### src/rtl/seg7_capture.sv
// seg7_capture: samples a time-multiplexed 7-segment digit bus, debounces
// each {digit index, segment pattern} tuple, decodes it back to a nibble and
// assembles one nibble per digit position into a multi-digit word.
// Optional feature macro: SEG7_CAPTURE_CC_EN selects active-high
// (common-cathode) segment polarity; undefined means active-low.
//
// Input handshake: there is no back-pressure. A sample is consumed on every
// rising clk edge where seg_valid=1 and seg_idx<DIGITS; any other cycle is
// an idle cycle and breaks the current debounce run.
module seg7_capture #(
    parameter int DIGITS        = 4,
    parameter int STABLE_CYCLES = 4,
    localparam int IDX_W        = (DIGITS > 1) ? $clog2(DIGITS) : 1
) (
    input  logic                  clk,
    input  logic                  rst,
    input  logic                  seg_valid,
    input  logic [IDX_W-1:0]      seg_idx,
    input  logic [6:0]            seg_n,
    output logic [4*DIGITS-1:0]   value,
    output logic                  frame_valid,
    output logic                  err,
    output logic [IDX_W-1:0]      err_idx,
    output logic [DIGITS-1:0]     pending
);

    typedef enum logic [1:0] {
        IDLE  = 2'd0,
        COUNT = 2'd1,
        HELD  = 2'd2
    } state_t;

    localparam logic [7:0] S8 = 8'(STABLE_CYCLES);

    state_t              state;
    logic [7:0]          cnt;
    logic [IDX_W-1:0]    cur_idx;
    logic [6:0]          cur_seg;
    logic [4*DIGITS-1:0] shadow;

    logic [6:0]          seg_al;
    logic                sample;
    logic                same;
    logic                accept;
    logic                dec_ok;
    logic [3:0]          dec_nib;
    logic [4*DIGITS-1:0] shadow_next;
    logic [DIGITS-1:0]   pend_set;
    logic [DIGITS-1:0]   pend_clr;

    // Normalise polarity so both tuple comparison and decode see active-low.
`ifdef SEG7_CAPTURE_CC_EN
    assign seg_al = ~seg_n;
`else
    assign seg_al = seg_n;
`endif

    assign sample = seg_valid && (32'(seg_idx) < DIGITS);
    assign same   = (seg_idx == cur_idx) && (seg_al == cur_seg);

    // Map an active-low abcdefg pattern to {valid, nibble}.
    function automatic logic [4:0] decode(input logic [6:0] p);
        case (p)
            7'b0000001: decode = {1'b1, 4'h0};
            7'b1001111: decode = {1'b1, 4'h1};
            7'b0010010: decode = {1'b1, 4'h2};
            7'b0000110: decode = {1'b1, 4'h3};
            7'b1001100: decode = {1'b1, 4'h4};
            7'b0100100: decode = {1'b1, 4'h5};
            7'b0100000: decode = {1'b1, 4'h6};
            7'b0001111: decode = {1'b1, 4'h7};
            7'b0000000: decode = {1'b1, 4'h8};
            7'b0000100: decode = {1'b1, 4'h9};
            7'b0001000: decode = {1'b1, 4'hA};
            7'b1100000: decode = {1'b1, 4'hB};
            7'b0110001: decode = {1'b1, 4'hC};
            7'b1000010: decode = {1'b1, 4'hD};
            7'b0110000: decode = {1'b1, 4'hE};
            7'b0111000: decode = {1'b1, 4'hF};
            default:    decode = 5'b0_0000;
        endcase
    endfunction

    // Accept fires on the edge where the run of identical samples reaches STABLE_CYCLES.
    always_comb begin
        accept = 1'b0;
        case (state)
            IDLE:    accept = sample && (S8 == 8'd1);
            COUNT:   accept = sample && (same ? ((cnt + 8'd1) == S8) : (S8 == 8'd1));
            HELD:    accept = sample && !same && (S8 == 8'd1);
            default: accept = 1'b0;
        endcase
    end

    // Decode the incoming pattern and precompute the shadow/pending updates.
    always_comb begin
        {dec_ok, dec_nib}            = decode(seg_al);
        shadow_next                  = shadow;
        shadow_next[4*seg_idx +: 4]  = dec_nib;
        pend_set                     = pending;
        pend_set[seg_idx]            = 1'b1;
        pend_clr                     = pending;
        pend_clr[seg_idx]            = 1'b0;
    end

    // Debounce FSM plus frame assembly; all outputs registered here.
    always_ff @(posedge clk or posedge rst) begin
        if (rst) begin
            state       <= IDLE;
            cnt         <= 8'd0;
            cur_idx     <= '0;
            cur_seg     <= '0;
            shadow      <= '0;
            value       <= '0;
            frame_valid <= 1'b0;
            err         <= 1'b0;
            err_idx     <= '0;
            pending     <= '0;
        end else begin
            frame_valid <= 1'b0;
            err         <= 1'b0;

            case (state)
                IDLE: begin
                    if (sample) begin
                        cur_idx <= seg_idx;
                        cur_seg <= seg_al;
                        cnt     <= 8'd1;
                        state   <= (S8 == 8'd1) ? HELD : COUNT;
                    end
                end
                COUNT, HELD: begin
                    if (!sample) begin
                        cnt   <= 8'd0;
                        state <= IDLE;
                    end else if (same) begin
                        if (state == COUNT) begin
                            cnt <= cnt + 8'd1;
                            if ((cnt + 8'd1) == S8)
                                state <= HELD;
                        end
                    end else begin
                        cur_idx <= seg_idx;
                        cur_seg <= seg_al;
                        cnt     <= 8'd1;
                        state   <= (S8 == 8'd1) ? HELD : COUNT;
                    end
                end
                default: begin
                    cnt   <= 8'd0;
                    state <= IDLE;
                end
            endcase

            if (accept) begin
                if (dec_ok) begin
                    shadow <= shadow_next;
                    if (&pend_set) begin
                        value       <= shadow_next;
                        frame_valid <= 1'b1;
                        pending     <= '0;
                    end else begin
                        pending <= pend_set;
                    end
                end else begin
                    err     <= 1'b1;
                    err_idx <= seg_idx;
                    pending <= pend_clr;
                end
            end
        end
    end

endmodule

### config.mk
export PLATFORM = asap7
export DESIGN_NAME = seg7_capture
export DESIGN_NICKNAME = d
export VERILOG_FILES = /design/src/rtl/seg7_capture.sv
export SDC_FILE = /design/constraint.sdc
export NUM_CORES = 1
export LEC_CHECK = 0
export BUFFER_PORTS_ARGS = -buffer_cell BUFx2_ASAP7_75t_R
export CORE_MARGIN = 3
export CORE_UTILIZATION = 60
export CORNER = BC
export CTS_CLUSTER_DIAMETER = 10
export DETAILED_ROUTE_END_ITERATION = 8
export PLACE_DENSITY = 0.85
export SYNTH_ARGS = -nofsm -noshare
export SYNTH_HDL_FRONTEND = slang
export SYNTH_SLANG_ARGS = --single-unit
### constraint.sdc
# times in ps, capacitances in fF
create_clock -name clk -period 300 [get_ports clk]
set_input_delay 60 -clock clk [delete_from_list [all_inputs] [get_ports clk]]
set_output_delay 60 -clock clk [all_outputs]
set_load 0.5 [all_outputs]
Word level (Yosys, flattened, before mapping)
Cells that the tools add are included.
W data, S select, Z words.
- input bits: 12
- ROM bits: 0
- memories: 0
- register bits after elaboration: 59
- RAM bits: 0
- bits in latches: 0
- multiplexer cells: 32
- $lt $le $gt $ge: 2
- $mul: 0
- $add $sub $neg: 2
- shift-type cells: 2
- bitwise logic cells: 4
- reductions and logical operators: 14
- div/mod/pow operators: 0
- equal/unequal tests: 25
- operators by type and width (kind ; number):
    $pmux W5 S16 ; 1
    $eq A7 B6 Y1 const B ; 5
    $neg A4 Y34 ; 1
    $shift A4 B34 Y16 const A ; 1
    $shiftx A4 B34 Y16 ; 1
    $mux W8 ; 4
    $eq A7 B7 Y1 const B ; 4
    $mux W7 ; 3
    $bwmux W16 ; 1
    $mux W2 ; 8
    $pmux W8 S2 ; 1
    $eq A7 B3 Y1 const B ; 2
    $eq A7 B4 Y1 const B ; 2
    $pmux W7 S2 ; 1
    $add A8 B1 Y8 const B ; 1
    $eq A8 B3 Y1 const B ; 1
    $mux W1 ; 8
    $mux W4 ; 2
    $ne A4 B4 Y1 const B ; 2
    $pmux W2 S2 ; 2
    $reduce_and A4 Y1 ; 2
    $eq A7 B1 Y1 const B ; 1
    $eq A7 B5 Y1 const B ; 1
    $eq A7 B7 Y1 ; 1
    other kinds (19) ; 25

Depth between registers and ports, before layout
Gate-level depths: netlist (run 1).
- depth after elaboration: 9
- mapped depth: 10
- depth with buffers taken out: 6

Worst setup path after synthesis (run 1)
Ideal clock, no wire load.
- path kind: input -> register
- start: input seg_n[0]
- end: register value[0]
- required time: 285.4 ps
- cell stages on the path: 10
- slack: 16.9 ps
- arrival: 268.4 ps
- path through: BUFx6f -> AO22x1 -> OR4x1 -> BUFx3 -> OR5x1 -> OR2x2 -> BUFx6f -> AOI21x1 -> BUFx6f -> OA21x2
- word-level cells in the longest chain between the ends: 6
- elaborated cells between the ends (all ways): 25
- those cells by class: 16 x eq/ne; 1 x shift; 4 x mux; 4 x reduce/logical
- RTL lines (what ; RTL line ; RTL):
    start, declared ; 19 ; input logic [6:0] seg_n,
    branches (longest 6 deep; another with $shiftx A4 B34 Y16) ; - ;
    end signal, assigned ; 159 ; value <= shadow_next;
    end, declared ; 20 ; output logic [4*DIGITS-1:0] value,
Several ways; the timed one is not identified.
A chain may end at the register's enable or synchronous reset.

Worst setup path in the final report (run 1)
- start: register cnt[0]
- end: register shadow[7]
- word-level cells in the longest chain between the ends: 6
- RTL lines (what ; RTL line ; RTL):
    start, declared ; 36 ; logic [7:0] cnt;
    start signal, assigned ; 138 ; cnt <= cnt + 8'd1;
    $add A8 B1 Y8 ; 89 ; COUNT: accept = sample && (same ? ((cnt + 8'd1) == S8) : (S8 == 8'd1));
    $eq A8 B3 Y1 ; 89 ;
    $mux W1 ; 89 ;
    $logic_and A1 B1 Y1 ; 89 ;
    $mux W1 ; 87 ; case (state)
    $reduce_and A2 Y1 (no line) ; - ;
    end signal, assigned ; 157 ; shadow <= shadow_next;
    end, declared ; 39 ; logic [4*DIGITS-1:0] shadow;
Every way passes these cells.

==> flow_summary.json, run 1 <==
{
  "wl_per_cell_um": 2.00,
  "wl_m3_um": 605,
  "die_h_um": 15.9,
  "gp_congestion": 0.563,
  "port_buffers": 35,
  "syn_avg_cell_area_sq_um": 0.143,
  "cts_tree": "built",
  "grt_pass1_vias": 3852,
  "p_leak_nw": 35.0,
  "place_area_sq_um": 64.8,
  "synth_area_sq_um": 58.7,
  "yosysSeqAreaShare_pct": 38.1,
  "vias_per_cell": 7.36,
  "cts_resized": 0,
  "row_count": 35,
  "drive_gt1_share_pct": 33.1,
  "drt-total-wl_mm": 1.15,
  "stdcell_area_sq_um": 66.5,
  "num_vias": 4247,
  "path_clk_slew_ps": 22,
  "finalSetupTns_ps": 0,
  "cts_root_buffer": "BUFx2",
  "yosysWarnings": 1,
  "cap_violations": 0,
  "area_growth_pct": 13.2,
  "postRouteAntennaNets": 0,
  "setup_viol": 0,
  "slew_violations": 0,
  "worstSetupPathType": "reg2reg",
  "tightest_slew_ps": 140,
  "report.final.hold_viol_count": 0,
  "hold_path.class": "in2reg",
  "first_iter_violations": 152,
  "num_antenna_cells": 0,
  "grt.total_usage_pct": 5.50,
  "yosysTopAreaCell": "DFFASRHQNx1",
  "grt_overflow": 0,
  "finalPower_mw": 0.523,
  "yosys-top-cells-area": "DFFASRHQNx1, AO211x2, OA21x2, AO21x1, AO221x1",
  "fp.dieW_um": 15.9,
  "clock-skew-final_ps": 4.15,
  "crit_fanout": 23,
  "cts_setup_buffers": 0,
  "clock_latency_ps": 47,
  "synthCells": 412,
  "cts.sinks": 59,
  "final_nets": 514,
  "drt_first_pass_iters": 4,
  "wl_m2_um": 385,
  "fin_crit_sh_pct": 89.0,
  "io_pins": 36,
  "hold_buffers": 0,
  "start_util_pct": 63.2,
  "yosys_register_bits": 59,
  "relSlewSlack_pct": 56.4,
  "hold_ws_ps": 29.7,
  "fin_util_pct": 71.6,
  "cts_buffers": 9,
  "yosys.cell_types.count": 35,
  "fin_ws_ps": 33.0,
  "stdcell_count": 577,
  "fmax_mhz": 3750,
  "hpwl_um": 857,
  "coreArea_sq_um": 92.9,
  "vdd_drop_max_mv": 3.43,
  "startpoint_type": "flip-flop",
  "cp-end-kind": "flip-flop",
  "status": "finished, final reports clean",
  "synth.top_cell.area_share_pct": 38.1,
  "fin_crit_ps": 267,
  "drc": 0,
  "final_cell_mix": "INVx1, DFFASRHQNx1, TIEHIx1, BUFx2, OA21x2",
  "power_density_nw_per_um2": 7870,
  "highest_layer": "M5",
  "h-tree-depth": 3,
  "arrival_ps": 300,
  "grt_max_degree": 60,
  "m4_length_um": 132,
  "die_area_sq_um": 253,
  "pre_cts_ws_ps": 15.1,
  "clockBufferDepth": 2,
  "rsz0062_at_grt": "false",
  "grt_pass1_wl_mm": 1.84,
  "dp.cells": 561,
  "required_ps": 333
}
## cells by family (layout without fill, tap and decap cells)
logic type,Yosys count,in the layout,share of synthesized area [%]
flops,59,59,38.1
simple gates,108,108,17.9
xor+xnor,6,6,1.69
compound gates,145,145,32.8
buf+inv,93,130,9.38
other cells,1,59,0.0745
## cells in the mapped netlist (all sizes together)
cell,n
AOI211,1
TIEHI,1
AND3,8
XOR2,1
OAI21,6
AO32,3
NAND3,1
AO211,18
NOR3,6
AND2,5
NAND2,20
OR5,6
AO221,18
AND5,4
AND4,9
OAI22,2
OR3,9
OA22,1
AO22,3
BUF,34
NOR2,18
AOI21,4
OA21,40
OR4,10
DFFASRHQN,59
XNOR2,5
INV,59
OA211,7
AO21,31
OA31,10
AOI22,1
OR2,12
## worst max-delay path, stage by stage (launching register included)
cell	delay [ps]
DFFASRHQNx1	54
OR2x2	24
OR5x1	35
OR5x1	40
BUFx6f	22
AOI21x1	45
OA21x2	27
## report_power, final
| group | leakage (nW) | switching, mW | internal, mW |
|---|---|---|---|
| combinational | 27.4 | 0.0595 | 0.0361 |
| sequential | 6.24 | 0.00585 | 0.187 |
| clock | 1.29 | 0.115 | 0.120 |
## cell type report
class | count | area, sq um
Clock buffer | 14 | 1.50
Clock inverter | 2 | 0.175
Fill cell | 475 | 26.4
Inverter | 59 | 2.58
Multi-Input combinational cell | 259 | 30.8
Sequential cell | 59 | 22.4
Tap cell | 70 | 2.04
Tie cell | 59 | 2.58
Timing Repair Buffer | 55 | 4.42
## flip-flops by register name (all words and copies together) (netlist names)
| register | cells |
|---|---|
| cur_idx | 2 |
| state | 2 |
| cur_seg | 7 |
| shadow | 16 |
| cnt | 8 |
| err_idx | 2 |
| value | 16 |
| pending | 4 |
| frame_valid | 1 |
| err | 1 |
## path summary, 6_finish.rpt
kind / from / to / slack, ps / cells past startpoint
max in group asynchronous: rst / cur_seg[0]$_DFFE_PP0P_ / 217 / 3
min: seg_idx[1] / cur_idx[1]$_DFFE_PP0P_ / 30 / 2
min in group asynchronous: rst / value[15]$_DFFE_PP0P_ / 46 / 3
min reg2reg: err_idx[1]$_DFFE_PP0P_ / err_idx[1]$_DFFE_PP0P_ / 40 / 1
max: cnt[0]$_DFFE_PP0P_ / shadow[7]$_DFFE_PP0P_ / 33 / 6
max reg2reg: cnt[0]$_DFFE_PP0P_ / shadow[7]$_DFFE_PP0P_ / 33 / 6
## layer usage
metal | vias up | GRT usage [%]
M1 | 1585 | -
M2 | 2328 | 11.4
M3 | 291 | 11.9
M4 | 43 | 2.06
M5 | 0 | 1.20
M6 | 0 | 0
M7 | - | 0
(Power assumes the default switching activity.)
==> inputs of run 2 (changes only) <==
--- a/config.mk
+++ b/config.mk
@@ -6,6 +6,7 @@
 export NUM_CORES = 1
 export LEC_CHECK = 0
 export BUFFER_PORTS_ARGS = -buffer_cell BUFx2_ASAP7_75t_R
+export CORE_ASPECT_RATIO = 1.25
 export CORE_MARGIN = 3
 export CORE_UTILIZATION = 60
 export CORNER = BC
==> run 2 against run 1 <==
Net effect: sequential share of layout area fell by 0.31 points; critical path depth did not move; clock-buffer cell count fell by 1; highest routed layer unchanged; critical endpoint is now shadow[8]$_DFFE_PP0P_; combinational power barely moved; critical path type unchanged; total power rose by 7.1%; worst hold slack improved by 0.76 ps; clock power rose by 15%.
==> flow_summary.json, run 2 (same netlist as run 1, synthesis figures left out) <==
{
  "status": "finished, final reports clean",
  "report.final.hold_viol_count": 0,
  "slew_violations": 0,
  "port_buffers": 35,
  "vias_per_cell": 7.21,
  "hold_buffers": 0,
  "reg2reg_depth": 6,
  "wl_per_cell_um": 2.00,
  "coreArea_sq_um": 95.1,
  "arrival_ps": 294,
  "worstSetupPathType": "reg2reg",
  "required_ps": 332,
  "fin_util_pct": 70.6,
  "setup_viol": 0,
  "hold_path_end": "state[1]$_DFFE_PP0P_",
  "fin_crit_ps": 262,
  "cts_root_buffer": "BUFx4",
  "grt_overflow": 0,
  "clockBufferDepth": 2,
  "stdcell_count": 587,
  "pre_cts_ws_ps": 10.7,
  "relSlewSlack_pct": 43.8,
  "rsz0062_at_grt": "false",
  "cts_resized": 0,
  "die_area_sq_um": 253,
  "worstReg2RegStart": "cnt[0]$_DFFE_PP0P_",
  "h-tree-depth": 3,
  "grt_pass1_vias": 3975,
  "largest_registers": "shadow x16, value x16, cnt x8",
  "hpwl_um": 886,
  "cts_setup_buffers": 0,
  "clock-skew-final_ps": 3.18,
  "num_antenna_cells": 0,
  "crit_fanout": 23,
  "first_iter_violations": 156,
  "die_h_um": 17.1,
  "drive_gt1_share_pct": 33.1,
  "area_growth_pct": 14.2,
  "grt.total_usage_pct": 5.68,
  "wl_m2_um": 390,
  "final_nets": 515,
  "hold_path.class": "in2reg",
  "fin_crit_sh_pct": 87.5,
  "power_density_nw_per_um2": 8350,
  "vdd_drop_max_mv": 2.73,
  "drt_first_pass_iters": 4,
  "io_pins": 36,
  "postRouteAntennaNets": 0,
  "fin_ws_ps": 37.6,
  "drc": 0,
  "hold_depth": 2,
  "grt_pass1_wl_mm": 1.92,
  "dp.cells": 572,
  "m4_length_um": 109,
  "drt-total-wl_mm": 1.18,
  "wl_m3_um": 629,
  "timing.reg2reg.setup_slack_ps": 38,
  "cp-end-kind": "flip-flop",
  "r2r-end": "shadow[8]$_DFFE_PP0P_",
  "cap_violations": 0,
  "p_leak_nw": 35.5,
  "fmax_mhz": 3810,
  "tightest_slew_ps": 180,
  "gp_congestion": 0.543,
  "num_vias": 4231,
  "row_count": 40,
  "holdCritStartpoint": "seg_valid",
  "finalSetupTns_ps": 0,
  "cts_tree": "built",
  "grt_max_degree": 60,
  "start_util_pct": 61.8,
  "cts_buffers": 9,
  "cts.sinks": 59,
  "hold_ws_ps": 30.5,
  "final_cell_mix": "INVx1, DFFASRHQNx1, TIEHIx1, OA21x2, BUFx2",
  "startpoint_type": "flip-flop",
  "highest_layer": "M5",
  "path_clk_slew_ps": 16,
  "fp.dieW_um": 14.8,
  "clock_latency_ps": 46
}
-- run 2: cell types whose count changed in the layout (fill, tap and decap cells not counted) --
| cell | previous run | this run |
|---|---|---|
| BUFx2 | 46 | 35 |
| BUFx3 | 18 | 20 |
| BUFx4 | 0 | 9 |
| BUFx6f | 2 | 1 |
| BUFx8 | 0 | 1 |
-- run 2: layout make-up --
class	instances	area, sq um
repair buffers	56	4.45
clock buffers	13	1.79
clock inverters	2	0.175
well taps	80	2.33
inverters	59	2.58
flip-flops and latches	59	22.4
tie cells	59	2.58
fillers	497	28.0
multi-input cells	259	30.8
-- run 2: stage by stage --
stage / total power [mW] / instance area (sq um)
after CTS: 0.561 / 67.1
after floorplan: 0.283 / 61.3
after global placement: 0.292 / 65.1
final: 0.560 / 67.1
after detailed placement: 0.293 / 65.1
after global routing: 0.579 / 67.1
-- run 2: critical path: stages (launching register included) --
cell and delay, ps:
DFFASRHQNx1 53, OR2x2 24, OR5x1 34, OR5x1 39, BUFx6f 23, AOI21x1 43
OA21x2 27
-- run 2: report_power, final --
| part | internal [mW] | switching (mW) |
|---|---|---|
| combinational | 0.0359 | 0.0599 |
| clock | 0.157 | 0.113 |
| sequential | 0.188 | 0.00590 |
-- run 2: worst max-delay path by stage --
stage,from,to,slack (ps)
finish,cnt[0]$_DFFE_PP0P_,shadow[8]$_DFFE_PP0P_,38
global route,cnt[0]$_DFFE_PP0P_,shadow[2]$_DFFE_PP0P_,32
CTS,cnt[0]$_DFFE_PP0P_,shadow[9]$_DFFE_PP0P_,40
detailed placement,seg_n[1],shadow[2]$_DFFE_PP0P_,11
global placement,seg_n[1],shadow[0]$_DFFE_PP0P_,14
floorplan,seg_n[0],value[0]$_DFFE_PP0P_,17
-- run 2: per-layer routing --
layer | GRT usage (%) | vias to the layer above
M5 | 2.15 | 0
M1 | - | 1587
M3 | 12.6 | 270
M4 | 1.58 | 42
M2 | 11.1 | 2332
M6 | 0 | 0
M7 | 0 | -
==> inputs of run 3 (changes only) <==
==> constraint.sdc (replaced) <==
# times in ps, capacitances in fF
create_clock -name clk -period 320 [get_ports clk]
set_input_delay 64 -clock clk [delete_from_list [all_inputs] [get_ports clk]]
set_output_delay 64 -clock clk [all_outputs]
set_load 0.5 [all_outputs]
==> run 3 against run 2 <==
Net effect: first-iteration DRC count rose by 4.5%; combinational power fell by 8.4%; largest power group unchanged; non-clock buffer count fell by 5; sequential power fell by 6%; critical path type unchanged.
==> flow_summary.json, run 3 (same netlist as run 1, synthesis figures left out) <==
{
  "cts_tree": "built",
  "largest_registers": "shadow x16, value x16, cnt x8",
  "grt_overflow": 0,
  "fin_ws_ps": 54.2,
  "p_clk_share_pct": 49.0,
  "power_frac_comb_pct": 16.6,
  "row_count": 40,
  "rsz0062_at_grt": "false",
  "grt.total_usage_pct": 5.58,
  "setup_viol": 0,
  "worstSetupPathType": "reg2reg",
  "startpoint_type": "flip-flop",
  "wl_per_cell_um": 2.00,
  "io_pins": 36,
  "gp_congestion": 0.536,
  "hold_depth": 2,
  "drc": 0,
  "fmax_mhz": 3760,
  "vias_per_cell": 7.22,
  "reg2reg_depth": 6,
  "gr-usage-m2_pct": 10.6,
  "pre_cts_ws_ps": 30.4,
  "port_buffers": 35,
  "grt_pass1_vias": 3900,
  "fin_crit_ps": 266,
  "die_area_sq_um": 253,
  "switchingPower_mw": 0.166,
  "h-tree-depth": 3,
  "grtUsagem3_pct": 12.8,
  "cts_resized": 0,
  "path_clk_slew_ps": 16,
  "grt_busiest_layer": "M3",
  "cp-end-kind": "flip-flop",
  "fp.dieW_um": 14.8,
  "final_cell_mix": "INVx1, DFFASRHQNx1, TIEHIx1, OA21x2, BUFx2",
  "vdd_drop_max_mv": 2.94,
  "clock_latency_ps": 47,
  "place_area_sq_um": 64.7,
  "cts.sinks": 59,
  "clockBufferDepth": 2,
  "seqPwrFrac_pct": 34.4,
  "num_vias": 4209,
  "final_nets": 510,
  "drt_first_pass_iters": 4,
  "grt_pass1_wl_mm": 1.88,
  "die_h_um": 17.1,
  "clock-skew-final_ps": 3.61,
  "p_leak_nw": 35.0,
  "area_growth_pct": 13.7,
  "first_iter_violations": 163,
  "grt_max_degree": 60,
  "cap_violations": 0,
  "crit_fanout": 16,
  "report.final.hold_viol_count": 0,
  "tightest_slew_ps": 131,
  "slew_violations": 0,
  "power.internal_mw": 0.362,
  "coreArea_sq_um": 95.1,
  "hold_buffers": 0,
  "drt-total-wl_mm": 1.17,
  "cts_buffers": 9,
  "finalSetupTns_ps": 0,
  "fin_crit_sh_pct": 83.1,
  "stdcell_count": 583,
  "start_util_pct": 61.8,
  "num_antenna_cells": 0,
  "relSlewSlack_pct": 58.9,
  "required_ps": 352,
  "arrival_ps": 298,
  "cts_root_buffer": "BUFx4",
  "switching_share_pct": 31.4,
  "dp.cells": 567,
  "drive_gt1_share_pct": 32.6,
  "status": "finished, final reports clean",
  "grtUsagem4_pct": 1.81,
  "cts_setup_buffers": 0,
  "postRouteAntennaNets": 0,
  "hpwl_um": 880,
  "finalPower_mw": 0.529,
  "hold_path.class": "in2reg",
  "stdcell_area_sq_um": 66.7,
  "power_density_nw_per_um2": 7920
}
run 3: cell count changes in the layout (fill, tap and decap cells not counted):
cell / delta
BUFx12: -1
BUFx3: -5
INVx4: +1
BUFx8: +2
INVx5: -1
run 3: critical path, stage by stage, from the launching register on:
cell and delay (ps):
DFFASRHQNx1 52, OR2x2 24, OR5x1 35, OR5x1 45, OR2x2 23, AOI21x1 40, OA21x2 28
run 3: layer usage:
| layer | share of wire [%] | up-vias | routed length, um |
|---|---|---|---|
| M4 | 9.3 | 37 | 108 |
| M1 | - | 1578 | - |
| M3 | 55 | 261 | 645 |
| M2 | 33 | 2333 | 380 |
| M7 | 0 | - | 0 |
| M5 | 2.8 | 0 | 33 |
| M6 | 0 | 0 | 0 |
run 3: worst paths after layout:
| kind | startpoint | to | slack (ps) |
|---|---|---|---|
| max in group asynchronous | rst | shadow[0]$_DFFE_PP0P_ | 234 |
| min in group asynchronous | rst | frame_valid$_DFF_PP0_ | 54 |
| worst max register to register | cnt[0]$_DFFE_PP0P_ | value[14]$_DFFE_PP0P_ | 54 |
| worst max-delay path | cnt[0]$_DFFE_PP0P_ | value[14]$_DFFE_PP0P_ | 54 |
| worst min register to register | err_idx[0]$_DFFE_PP0P_ | err_idx[0]$_DFFE_PP0P_ | 41 |
| worst min-delay path | seg_valid | state[1]$_DFFE_PP0P_ | 35 |
run 3: power groups by stage:
stage | clock network [mW] | registers (mW) | logic [mW]
floorplan | 0 | 0.186 | 0.0796
global placement | 0 | 0.186 | 0.0856
detailed placement | 0 | 0.186 | 0.0869
CTS | 0.260 | 0.182 | 0.0871
global route | 0.270 | 0.182 | 0.0919
finish | 0.259 | 0.182 | 0.0878
run 3: through the flow:
| step | util (%) | hold WS (ps) |
|---|---|---|
| 2_1_floorplan | - | 38.1 |
| 3_3_place_gp | 68.0 | 40.2 |
| 3_5_place_dp | 68.0 | 40.8 |
| 4_1_cts | 70.2 | 33.4 |
| 5_1_grt | 70.2 | 33.0 |
| 6_report | 70.2 | 34.6 |
run 3: final cells by class:
cell class | instances | area, sq um
tap | 80 | 2.33
fill | 498 | 28.3
inverter | 59 | 2.58
multi-input combinational | 259 | 30.8
sequential | 59 | 22.4
timing repair buffer | 51 | 4.01
tie | 59 | 2.58
clock inverter | 2 | 0.160
clock buffer | 14 | 1.91
